**src/rtl/dmi_ctrl_pkg.sv**
```systemverilog
// rtl/dmi_ctrl_pkg.sv - DMI op/status codes, default address width and controller state encodings
package dmi_ctrl_pkg;

    localparam int DMI_ABITS = 7;

    localparam logic [1:0] DMI_OP_NOP   = 2'd0;
    localparam logic [1:0] DMI_OP_READ  = 2'd1;
    localparam logic [1:0] DMI_OP_WRITE = 2'd2;

    localparam logic [1:0] DMI_STAT_OK     = 2'd0;
    localparam logic [1:0] DMI_STAT_FAILED = 2'd2;
    localparam logic [1:0] DMI_STAT_BUSY   = 2'd3;

    typedef enum logic [1:0] {
        DMI_ST_IDLE = 2'd0,
        DMI_ST_REQ  = 2'd1,
        DMI_ST_RESP = 2'd2
    } dmi_state_e;

endpackage

```
**src/rtl/dmi_ctrl.sv**
```systemverilog
// rtl/dmi_ctrl.sv - DTM-side DMI transaction controller, one outstanding DM request, sticky dmistat
// Optional request/response timeout enabled by defining DMI_TIMEOUT_EN.
module dmi_ctrl
    import dmi_ctrl_pkg::*;
#(
    parameter int ABITS          = DMI_ABITS,
    parameter int TIMEOUT_CYCLES = 1024
) (
    input  logic               sys_clk,
    input  logic               sys_rstn,
    input  logic               dmi_update,
    input  logic [ABITS-1:0]   dmi_wr_addr,
    input  logic [31:0]        dmi_wr_data,
    input  logic [1:0]         dmi_wr_op,
    input  logic               dmi_capture,
    output logic [ABITS+33:0]  dmi_rd_bits,
    input  logic               dmireset,
    input  logic               dmihardreset,
    output logic [1:0]         dmistat,
    output logic               dtm_req_valid,
    input  logic               dtm_req_ready,
    output logic [ABITS+33:0]  dtm_req_bits,
    input  logic               dm_resp_valid,
    output logic               dm_resp_ready,
    input  logic [33:0]        dm_resp_bits
);

    dmi_state_e         state_q, state_d;
    logic [ABITS-1:0]   req_addr_q, req_addr_d;
    logic [31:0]        req_data_q, req_data_d;
    logic [1:0]         req_op_q, req_op_d;
    logic [31:0]        last_data_q, last_data_d;
    logic [1:0]         dmistat_q, dmistat_d;
    logic [ABITS+33:0]  rd_bits_q, rd_bits_d;
    logic               busy;
    logic               resp_taken;

`ifdef DMI_TIMEOUT_EN
    localparam int CNT_W = $clog2(TIMEOUT_CYCLES);
    logic [CNT_W-1:0]   cnt_q, cnt_d;
`endif

    always_comb begin
        state_d     = state_q;
        req_addr_d  = req_addr_q;
        req_data_d  = req_data_q;
        req_op_d    = req_op_q;
        last_data_d = last_data_q;
        dmistat_d   = dmistat_q;
        rd_bits_d   = rd_bits_q;
        busy        = (state_q != DMI_ST_IDLE);
        resp_taken  = 1'b0;
`ifdef DMI_TIMEOUT_EN
        cnt_d       = cnt_q;
`endif

        if (dmi_capture) begin
            rd_bits_d = {req_addr_q, last_data_q, busy ? DMI_STAT_BUSY : dmistat_q};
        end

        case (state_q)
            DMI_ST_IDLE: begin
                if (dmi_update && !dmireset && !dmihardreset && dmistat_q == DMI_STAT_OK &&
                    (dmi_wr_op == DMI_OP_READ || dmi_wr_op == DMI_OP_WRITE)) begin
                    req_addr_d = dmi_wr_addr;
                    req_data_d = dmi_wr_data;
                    req_op_d   = dmi_wr_op;
                    // A write reports its own scanned data on the next capture
                    if (dmi_wr_op == DMI_OP_WRITE) begin
                        last_data_d = dmi_wr_data;
                    end
                    state_d = DMI_ST_REQ;
`ifdef DMI_TIMEOUT_EN
                    cnt_d = '0;
`endif
                end
            end
            DMI_ST_REQ: begin
                if (dtm_req_ready) begin
                    state_d = DMI_ST_RESP;
                end
            end
            DMI_ST_RESP: begin
                if (dm_resp_valid) begin
                    resp_taken = 1'b1;
                    if (req_op_q == DMI_OP_READ) begin
                        last_data_d = dm_resp_bits[33:2];
                    end
                    if (dm_resp_bits[1:0] != 2'd0 && dmistat_q == DMI_STAT_OK) begin
                        dmistat_d = DMI_STAT_FAILED;
                    end
                    state_d = DMI_ST_IDLE;
                end
            end
            default: state_d = DMI_ST_IDLE;
        endcase

        if (busy && (dmi_update || dmi_capture) && dmistat_q == DMI_STAT_OK) begin
            dmistat_d = DMI_STAT_BUSY;
        end

`ifdef DMI_TIMEOUT_EN
        if (busy) begin
            cnt_d = cnt_q + 1'b1;
            // A response landing in the expiry cycle completes normally
            if (cnt_q == CNT_W'(TIMEOUT_CYCLES - 1) && !resp_taken) begin
                state_d = DMI_ST_IDLE;
                if (dmistat_q == DMI_STAT_OK) begin
                    dmistat_d = DMI_STAT_FAILED;
                end
            end
        end
`endif

        if (dmireset) begin
            dmistat_d = DMI_STAT_OK;
        end
        if (dmihardreset) begin
            state_d   = DMI_ST_IDLE;
            dmistat_d = DMI_STAT_OK;
        end
    end

    always_ff @(posedge sys_clk or negedge sys_rstn) begin
        if (!sys_rstn) begin
            state_q     <= DMI_ST_IDLE;
            req_addr_q  <= '0;
            req_data_q  <= '0;
            req_op_q    <= '0;
            last_data_q <= '0;
            dmistat_q   <= DMI_STAT_OK;
            rd_bits_q   <= '0;
`ifdef DMI_TIMEOUT_EN
            cnt_q       <= '0;
`endif
        end else begin
            state_q     <= state_d;
            req_addr_q  <= req_addr_d;
            req_data_q  <= req_data_d;
            req_op_q    <= req_op_d;
            last_data_q <= last_data_d;
            dmistat_q   <= dmistat_d;
            rd_bits_q   <= rd_bits_d;
`ifdef DMI_TIMEOUT_EN
            cnt_q       <= cnt_d;
`endif
        end
    end

    assign dtm_req_valid = (state_q == DMI_ST_REQ);
    assign dm_resp_ready = (state_q == DMI_ST_RESP);
    assign dtm_req_bits  = {req_addr_q, req_data_q, req_op_q};
    assign dmistat       = dmistat_q;
    assign dmi_rd_bits   = rd_bits_q;

endmodule

```
**config.mk**
```make
export PLATFORM = ihp-sg13g2
export DESIGN_NAME = dmi_ctrl
export DESIGN_NICKNAME = d
export VERILOG_FILES = /design/src/rtl/dmi_ctrl_pkg.sv /design/src/rtl/dmi_ctrl.sv
export SDC_FILE = /design/constraint.sdc
export NUM_CORES = 1
export LEC_CHECK = 0
export BUFFER_PORTS_ARGS = -buffer_cell sg13g2_buf_2
export CORE_MARGIN = 35
export CORE_UTILIZATION = 53
export CTS_CLUSTER_DIAMETER = 100
export DETAILED_ROUTE_END_ITERATION = 7
export PLACE_DENSITY = 0.81
export SLEW_MARGIN = 20
export SYNTH_ARGS = -nofsm -noshare
export SYNTH_HDL_FRONTEND = slang
export SYNTH_SLANG_ARGS = --single-unit
```
**constraint.sdc**
```tcl
create_clock -name sys_clk -period 1.75 [get_ports sys_clk]
set_clock_uncertainty 0.15 [all_clocks]
set_input_delay 0.525 -clock sys_clk [delete_from_list [all_inputs] [get_ports sys_clk]]
set_output_delay 0.525 -clock sys_clk [all_outputs]
set_load 0.1 [all_outputs]
```
After elaboration in Yosys (flattened, before gate mapping)
Index checks and enable logic that the tools add are counted.
{"block": "word_totals", "inputBits": 83, "ff_bits": 118, "word_cells": 59, "out_inout_bits": 86}
{"block": "op_classes", "eq_ne": 12, "n_reduce_logical": 23, "n_mux": 17}
{"operator": "32-bit 2-to-1 mux", "n": 4}
{"operator": "32-bit case mux with 2 select lines", "n": 1}
{"operator": "2-bit 2-to-1 mux", "n": 11}
{"operator": "4-bit nonzero test", "n": 3}
{"operator": "1-bit logical AND", "n": 7}
{"operator": "2-bit by 1-bit == test with 1-bit output (second input constant)", "n": 3}
{"operator": "2-bit inequality test (second input constant)", "n": 3}
{"operator": "3-bit inequality test (second input constant)", "n": 2}
{"operator": "2-bit case mux with 3 select lines", "n": 1}
{"operator": "3-bit AND reduction", "n": 2}
{"operator": "2-bit nonzero test", "n": 3}
{"operator": "5-bit AND reduction", "n": 1}
{"operator": "2-bit == test (second input constant)", "n": 2}
{"operator": "2-bit zero test", "n": 2}
{"operator": "3-bit by 2-bit inequality test with 1-bit output (second input constant)", "n": 1}
{"operator": "1-bit zero test", "n": 2}
{"operator": "1-bit logical OR", "n": 2}
{"operator": "2-bit by 1-bit inequality test with 1-bit output (second input constant)", "n": 1}
{"operator": "2-bit AND reduction", "n": 1}

Longest topological paths before layout
Gate-level depths: netlist of run 1.
{"block": "depth", "ltp_word": 8, "ltp_mapped": 7, "mapped_depth_nobuf": 4}

Worst setup path before layout of run 1
No wires, ideal clock.
{"block": "synth_timing", "path_type": "reg2out", "start": "register state_q[0]", "end": "output dtm_req_valid", "setup_slack_ns": 0.019, "t_required_ns": 1.075, "n_path_buf": 1, "arrival_ns": 1.056, "stages_incl_launch_ff": 4, "path_cell_list": "dfrbpq_1 > buf_1 > inv_1 > nor2_1"}
{"block": "synth_between", "elab_chain_len": 1}
{"element": "start, declared", "line": "dmi_ctrl.sv:28", "text": "dmi_state_e state_q, state_d;"}
{"element": "start signal, assigned", "line": "dmi_ctrl.sv:137", "text": "state_q <= state_d;"}
{"element": "2-bit by 1-bit == test with 1-bit output", "line": "dmi_ctrl.sv:150", "text": "assign dtm_req_valid = (state_q == DMI_ST_REQ);"}
{"element": "end, declared", "line": "dmi_ctrl.sv:20", "text": "output logic dtm_req_valid,"}
Every way passes these cells.

Final worst setup path of run 1
Ends and elaborated chain as after synthesis.

==> impl_metrics.py, run 1 <==
metrics = {
    "synthesis": {
        "synth_most_common_cell": "dfrbpq_1",
        "syn_area_um2": 9974,
        "yosysUniqueCellTypes": 25,
        "seq_area_frac_synth_pct": 57.96,
        "synthTopCellsByCount": "dfrbpq_1, mux2_1, nor2_1",
        "yosysWarnings": 1,
        "synth_flop_cell": "dfrbpq_1",
        "synth_cells": 445,
        "synth.largest_area_cell": "dfrbpq_1",
        "syn_area_per_cell_um2": 22.41,
        "synth.top_cell.area_share_pct": 57.96,
        "synth_area_leaders": "dfrbpq_1, mux2_1, a221oi_1",
        "synth_seq_cells": 118,
        "syn-num-nets": 528,
    },
    "worst_hold_path": {
        "whs_endpoint": "state_q[1]",
        "min_path_type": "input pin to flop",
        "hold_start": "dmihardreset",
        "hold_depth": 2,
    },
    "power_and_ir_drop": {
        "p_int_w": 0.005958,
        "p_clk_share_pct": 25.8,
        "switching_share_pct": 29.09,
        "p_per_area_nw_per_um2": 659.0,
        "ir_drop_mv": 8.782,
        "p_sw_w": 0.002444,
        "cellLeakagePower_nw": 436.2,
        "p_seq_share_pct": 50.5,
        "comb_power_share_pct": 23.7,
    },
    "setup_path": {
        "required_ns": 1.07,
        "cp-end-kind": "output pin",
        "path_max_fanout": 8,
        "rr_worst_depth": 7,
        "r2r-end": "last_data_q[9]",
        "path_class": "flop to output pin",
        "crit_arrival_ns": 1.03,
        "reg2reg_slack_ns": 0.11,
        "cp-start-kind": "flop",
        "r2r-start": "state_q[0]",
    },
    "floorplanning": {
        "io-pin-count": 169,
        "start_util_pct": 55.11,
        "die_w_um": 207.2,
        "rows": 35,
        "tap_cells": 0,
        "dieHeight_um": 207.2,
        "core_area_um2": 18100,
        "dieArea_um2": 42920,
    },
    "timing": {
        "rsz0062_at_grt": "yes",
        "slew_headroom_pct": 90.36,
        "post-route-min-period_ns": 1.710,
        "fin_crit_sh_pct": 97.70,
        "holdWs_ns": 0.08756,
        "finalHoldViolations": 0,
        "finalSetupViolCount": 0,
        "final_max_slew_viol_count": 0,
        "drv_fanout": 1,
        "fin_ws_ns": 0.04022,
        "max_clock_freq_mhz": 584.9,
        "tightest_slew_ns": 0.2417,
    },
    "placement": {
        "place_ws_ns": -0.03162,
        "io_buffer_count": 168,
        "place_hpwl_um": 20670,
        "place_congestion": 0.5884,
    },
    "global_routing": {
        "antenna_found_initial": 0,
        "grt_pass1_wl_um": 36270,
        "grtUsageTotal_pct": 7.701,
        "grt_max_degree": 17,
        "overflow": 0,
        "grt_pass1_vias": 4704,
    },
    "route": {
        "drcViolationCount": 0,
        "drtIter0Drc": 265,
        "vias_per_cell": 6.301,
        "ant_nets": 0,
        "first_pass_iters": 6,
        "wl_um": 25530,
        "vias": 4499,
        "wl_per_cell_um": 35.76,
    },
    "cells_and_area": {
        "num-nets-final": 789,
        "final_layout_size_suffix_gt1_share_pct": 35.01,
        "syn_to_final_growth_pct": 27.83,
        "diodes": 0,
        "num-fill-cells": 781,
    },
    "cts": {
        "cts_buffers": 49,
        "clkTransAtPathRegs_ns": 0.04,
        "tritoncts": "done",
        "clockBufferDepth": 3,
        "hold_buffers": 0,
        "cts_root_buf": "buf_4",
        "insertion_delay_ns": 0.42,
        "htree_levels": 5,
        "cts.sinks": 118,
    },
    "outcome": {
        "outcome": "finished with violations",
        "violations": "max-fanout violations",
    },
    "flow_run": {
        "maxCapViolations": 0,
    },
}
[metrics by stage]
step | setup TNS (ns) | total power, W | cell area [µm²] | utilization, % | cells
after floorplan | 0 | 0.005742 | 9974 | - | 445
after global placement | 0 | 0.006238 | 11800 | 65.17 | 651
after detailed placement | -0.1478 | 0.006282 | 11800 | 65.17 | 651
after CTS | 0 | 0.008431 | 12720 | 70.29 | 711
after global routing | -0.01106 | 0.008651 | 12750 | 70.45 | 714
final | 0 | 0.008402 | 12750 | 70.45 | 714
[timing repair]
action | 4_1_cts | 5_1_grt
setup endpoints to repair | 2 | 9
setup buffers | 1 | 3
gates resized for setup | 3 | 4
pin swaps | 0 | 2
[cells in the final DEF (no fill, tap or decap), types with 3 or more instances in the layout]
master / netlist / final
buf_8: 11 / 21
nor2_1: 41 / 40
nand2b_1: 4 / 4
mux2_1: 111 / 111
inv_1: 6 / 14
a221oi_1: 32 / 32
buf_2: 1 / 184
buf_4: 2 / 38
dfrbpq_1: 118 / 117
buf_1: 27 / 55
nor3_1: 35 / 35
o21ai_1: 6 / 6
a21oi_1: 35 / 35
or2_1: 3 / 3
[metal layers]
layer	GRT usage [%]	wire, µm
Metal2	18.77	13110
Metal3	12.61	11680
Metal4	0.05116	729
Metal5	0	6
[power groups by stage]
stage	clock, W	combinational (W)	sequential (W)
floorplan	0	0.000335	0.00541
global placement	0	0.00198	0.00426
detailed placement	0	0.00201	0.00427
CTS	0.00218	0.00201	0.00425
global route	0.00231	0.00207	0.00427
finish	0.00217	0.00199	0.00424
[layout make-up]
type / count / area, µm² / share of cell area (%)
Sequential cell: 118 / 5782 / 45.35
Timing Repair Buffer: 251 / 2350 / 18.43
Inverter: 6 / 36.29 / 0.2846
Clock inverter: 10 / 54.43 / 0.4269
Clock buffer: 49 / 856.4 / 6.717
Multi-Input combinational cell: 280 / 3671 / 28.79
[state kept, by name (all words and copies together), names as in the netlist]
register / flops
dmi_rd_bits: 41
dmistat: 2
last_data_q: 32
req_addr_q: 7
req_data_q: 32
req_op_q: 2
state_q: 2
[worst max path at each step]
stage	from	slack [ns]	depth (start not counted)	endpoint
5_1_grt	state_q[0]	-0.01	3	dtm_req_valid
2_1_floorplan	state_q[0]	0.02	3	dtm_req_valid
6_report	state_q[0]	0.04	3	dtm_req_valid
4_1_cts	state_q[1]	0.007	3	dtm_req_valid
3_3_place_gp	dmihardreset	0.06	7	req_data_q[15]
3_5_place_dp	dmihardreset	-0.03	7	req_data_q[14]
[critical path, stage by stage (launching register included)]
cell	delay [ns]
dfrbpq_2	0.24
inv_2	0.11
nor2_2	0.14
buf_16	0.12
[cell families after synthesis]
kind of cell | Yosys count | share of synthesized area, %
flip-flops | 118 | 57.96
multiplexers | 111 | 20.19
AND/OR/NAND/NOR | 94 | 7.932
AO/OA/AOI/OAI | 74 | 8.495
buffers and inverters | 47 | 5.276
XOR/XNOR | 1 | 0.1455
Power figures use the tool's default switching activity.
==> inputs of run 2 (changes only) <==
Settings changed: CORE_ASPECT_RATIO set to 0.8, SKIP_CTS_REPAIR_TIMING set to 1.
==> impl_metrics.py, run 2 (synthesis gave the netlist of run 1 again) <==
metrics = {
    "cts": {
        "cts_root_buf": "buf_8",
        "clkTransAtPathRegs_ns": 0.02,
        "cts_buffers": 49,
        "htree_levels": 5,
        "clockBufferDepth": 3,
        "tritoncts": "done",
        "cts.sinks": 118,
        "insertion_delay_ns": 0.36,
    },
    "route": {
        "vias_per_cell": 6.281,
        "metal2_length_um": 13010,
        "drtIter0Drc": 202,
        "metal3_length_um": 12130,
        "drcViolationCount": 0,
        "wl_um": 25650,
        "first_pass_iters": 4,
        "dr_wl_metal4_um": 508,
        "wl_per_cell_um": 35.83,
        "vias": 4497,
        "ant_nets": 0,
    },
    "global_routing": {
        "grt_max_degree": 17,
        "grtUsageTotal_pct": 7.810,
        "overflow": 0,
        "grt_pass1_vias": 4872,
        "grt_pass1_wl_um": 37450,
        "antenna_found_initial": 0,
    },
    "timing": {
        "finalHoldViolations": 0,
        "tightest_slew_ns": 0.2779,
        "fin_crit_sh_pct": 94.90,
        "rsz0062_at_grt": "no",
        "max_clock_freq_mhz": 602.2,
        "post-route-min-period_ns": 1.661,
        "drv_fanout": 1,
        "finalSetupViolCount": 0,
        "slew_headroom_pct": 88.92,
        "holdWs_ns": 0.1532,
        "final_max_slew_viol_count": 0,
    },
    "cells_and_area": {
        "largest_register_ffs": 41,
        "final_layout_size_suffix_gt1_share_pct": 34.22,
        "stdcell_area_um2": 13420,
        "num-nets-final": 791,
        "syn_to_final_growth_pct": 34.51,
        "layout_commonest_cell": "buf_2",
        "layout.cells.non_filler": 716,
        "num-fill-cells": 687,
        "final_cell_mix": "buf_2, dfrbpq_1, mux2_1",
        "diodes": 0,
        "fin_util_pct": 74.77,
    },
    "setup_path": {
        "reg2reg_slack_ns": 0.17,
        "cp-end-kind": "output pin",
        "r2r-end": "last_data_q[12]",
        "crit_arrival_ns": 0.99,
        "path_max_fanout": 7,
        "path_class": "flop to output pin",
        "cp-start-kind": "flop",
        "r2r-start": "state_q[0]",
        "rr_worst_depth": 7,
        "required_ns": 1.07,
    },
    "power_and_ir_drop": {
        "ir_drop_mv": 11.67,
        "p_total_w": 0.009997,
        "p_per_area_nw_per_um2": 745.1,
        "cellLeakagePower_nw": 413.3,
    },
    "placement": {
        "dp_cells": 656,
        "placed_cell_area_um2": 11840,
        "io_buffer_count": 168,
        "place_congestion": 0.5837,
        "place_hpwl_um": 20660,
    },
    "floorplanning": {
        "die_w_um": 223.4,
        "tap_cells": 0,
        "dieArea_um2": 43040,
        "io-pin-count": 169,
        "rows": 31,
        "dieHeight_um": 192.7,
        "start_util_pct": 55.59,
        "core_area_um2": 17940,
    },
    "outcome": {
        "outcome": "finished with violations",
        "violations": "max-fanout violations",
    },
    "worst_hold_path": {
        "hold_depth": 2,
        "hold_start": "dmihardreset",
        "whs_endpoint": "state_q[1]",
        "min_path_type": "input pin to flop",
    },
    "flow_run": {
        "maxCapViolations": 0,
    },
}
[run 2: cell types whose count changed in the layout (fill, tap and decap cells not counted), sizes merged]
cell | previous run | this run
buf | 300 | 302
[run 2: power by group]
| group | switching, W | internal (W) | total [W] |
|---|---|---|---|
| logic | 0.00150 | 0.000486 | 0.00199 |
| clock network | 0.00104 | 0.00272 | 0.00376 |
| registers | 0.000131 | 0.00411 | 0.00424 |
| total | 0.00268 | 0.00732 | 0.0100 |
[run 2: metal layers]
layer | global-route usage, % | vias to the layer above | share of wire (%)
Metal1 | - | 2262 | -
Metal2 | 18.28 | 2136 | 51
Metal5 | 0 | - | 0.043
Metal4 | 0.03033 | 2 | 2.0
Metal3 | 13.46 | 97 | 47
[run 2: worst max path at each step]
stage               slack, ns         endpoint         start  cells past startpoint
floorplan                0.02    dtm_req_valid    state_q[0]                      3
global placement         0.02  last_data_q[22]  dmi_wr_op[0]                      7
detailed placement      -0.03  last_data_q[22]  dmihardreset                      6
CTS                     -0.07    dtm_req_valid    state_q[0]                      4
global route             0.01    dtm_req_valid    state_q[0]                      4
finish                   0.09    dtm_req_valid    state_q[0]                      4
[run 2: layout make-up]
cell class / count / area [µm²] / area share, %
timing repair buffer: 253 / 2370 / 17.66
multi-input combinational: 280 / 3671 / 27.36
sequential: 118 / 5782 / 43.10
clock inverter: 10 / 54.43 / 0.4057
clock buffer: 49 / 1504 / 11.21
inverter: 6 / 34.47 / 0.2570
[run 2: critical path: stages, from the launching register on]
cell	delay [ns]
dfrbpq_1	0.18
buf_2	0.12
inv_1	0.06
nor2_2	0.13
buf_16	0.13
[run 2: stage by stage]
stage	TNS, ns	setup slack [ns]
CTS	-0.1090	-0.06844
global placement	0	0.02400
floorplan	0	0.01944
detailed placement	-0.07478	-0.02686
finish	0	0.08933
global route	0	0.01126
==> inputs of run 3 (changes only) <==
Settings changed: CORE_UTILIZATION 53 to 40, PLACE_DENSITY 0.81 to 0.63.
Clock period 1.75 ns to 1.96 ns, I/O delays scaled along.
==> impl_metrics.py, run 3 (synthesis gave the netlist of run 1 again) <==
metrics = {
    "setup_path": {
        "r2r-end": "last_data_q[24]",
        "r2r-start": "state_q[1]",
        "reg2reg_slack_ns": 0.36,
        "cpPeakStageDelay_ns": 0.22,
        "slowest_stage": "nor2_1",
        "path_max_fanout": 6,
        "cp-end-kind": "output pin",
        "crit_arrival_ns": 1.09,
        "path_class": "flop to output pin",
        "cp-start-kind": "flop",
        "rr_worst_depth": 6,
        "required_ns": 1.22,
        "path_cells": "buf_1 -> nor2_1 -> buf_16",
    },
    "timing": {
        "holdWs_ns": 0.1427,
        "max_clock_freq_mhz": 546.7,
        "post-route-min-period_ns": 1.829,
        "finalSetupViolCount": 0,
        "tightest_slew_ns": 0.3080,
        "rsz0062_at_grt": "no",
        "finalHoldViolations": 0,
        "final.setup.tns_ns": 0,
        "slew_headroom_pct": 87.72,
        "drv_fanout": 1,
        "final_max_slew_viol_count": 0,
        "fin_crit_sh_pct": 93.33,
    },
    "cells_and_area": {
        "final_cell_mix": "buf_2, dfrbpq_1, mux2_1",
        "multiInputGateArea_um2": 3672,
        "fin_util_pct": 55.50,
        "stdcell_area_um2": 13300,
        "seqCellArea_um2": 5781,
        "layout_commonest_cell": "buf_2",
        "num-fill-cells": 1269,
        "largest_register_ffs": 41,
        "syn_to_final_growth_pct": 33.38,
        "final_layout_size_suffix_gt1_share_pct": 32.63,
        "diodes": 0,
        "num-nets-final": 786,
    },
    "cts": {
        "cts.sinks": 118,
        "cts_root_buf": "buf_8",
        "insertion_delay_ns": 0.36,
        "cts_buffers": 49,
        "htree_levels": 5,
        "clockBufferDepth": 3,
        "tritoncts": "done",
        "clkTransAtPathRegs_ns": 0.02,
    },
    "placement": {
        "place_hpwl_um": 21610,
        "placed_cell_area_um2": 11740,
        "io_buffer_count": 168,
        "place_congestion": 0.6157,
    },
    "route": {
        "vias_per_cell": 6.264,
        "wl_um": 26720,
        "wl_per_cell_um": 37.58,
        "drtIter0Drc": 225,
        "ant_nets": 0,
        "drcViolationCount": 0,
        "first_pass_iters": 4,
        "vias": 4454,
    },
    "power_and_ir_drop": {
        "p_total_w": 0.008944,
        "cellLeakagePower_nw": 778.0,
        "p_per_area_nw_per_um2": 672.3,
        "ir_drop_mv": 7.736,
    },
    "flow_run": {
        "maxCapViolations": 0,
    },
    "floorplanning": {
        "io-pin-count": 169,
        "dieHeight_um": 211.2,
        "tap_cells": 0,
        "start_util_pct": 41.61,
        "rows": 36,
        "dieArea_um2": 52080,
        "die_w_um": 246.5,
        "core_area_um2": 23970,
    },
    "outcome": {
        "violations": "max-fanout violations",
        "outcome": "finished with violations",
    },
    "worst_hold_path": {
        "min_path_type": "flop to flop",
        "hold_depth": 2,
        "hold_start": "dmi_rd_bits[0]",
        "whs_endpoint": "dmi_rd_bits[0]",
    },
    "global_routing": {
        "overflow": 0,
        "grt_pass1_vias": 4910,
        "grt_max_degree": 17,
        "grt_pass1_wl_um": 38360,
        "antenna_found_initial": 0,
        "grtUsageTotal_pct": 6.639,
    },
}
run 3: area by class of cell:
| type | instances | area share (%) |
|---|---|---|
| clock buffer | 49 | 11.31 |
| clock inverter | 10 | 0.4092 |
| inverter | 6 | 0.2455 |
| multi-input combinational | 280 | 27.61 |
| sequential | 118 | 43.45 |
| timing repair buffer | 248 | 16.98 |
run 3: stage by stage:
| stage | setup WS (ns) | std cells |
|---|---|---|
| global route | 0.05063 | 711 |
| global placement | 0.1490 | 652 |
| detailed placement | 0.09420 | 652 |
| floorplan | 0.1664 | 445 |
| finish | 0.1307 | 711 |
| CTS | 0.03581 | 711 |
run 3: worst max-delay path by stage:
| stage | slack, ns | startpoint | to |
|---|---|---|---|
| 2_1_floorplan | 0.17 | state_q[0] | dtm_req_valid |
| 3_3_place_gp | 0.15 | dmihardreset | req_data_q[21] |
| 3_5_place_dp | 0.09 | dmihardreset | last_data_q[24] |
| 6_report | 0.13 | state_q[1] | dtm_req_valid |
| 5_1_grt | 0.05 | state_q[1] | dtm_req_valid |
| 4_1_cts | 0.04 | state_q[1] | dm_resp_ready |
run 3: worst max-delay path, delay by kind of cell (launching register included):
family / cells / cell delay (ns)
flops: 1 / 0.21
buf+inv: 2 / 0.29
simple gates: 1 / 0.22
run 3: layer usage:
metal	wire length, µm	track usage, %	vias up
Metal5	9	0	-
Metal4	390	0.05726	2
Metal3	13340	11.99	91
Metal2	12980	14.72	2104
Metal1	-	-	2257
run 3: report_power, final:
| part | switching [W] | internal, W |
|---|---|---|
| clock | 0.000945 | 0.00243 |
| combinational | 0.00135 | 0.000427 |
| sequential | 0.000120 | 0.00367 |
| total | 0.00242 | 0.00653 |
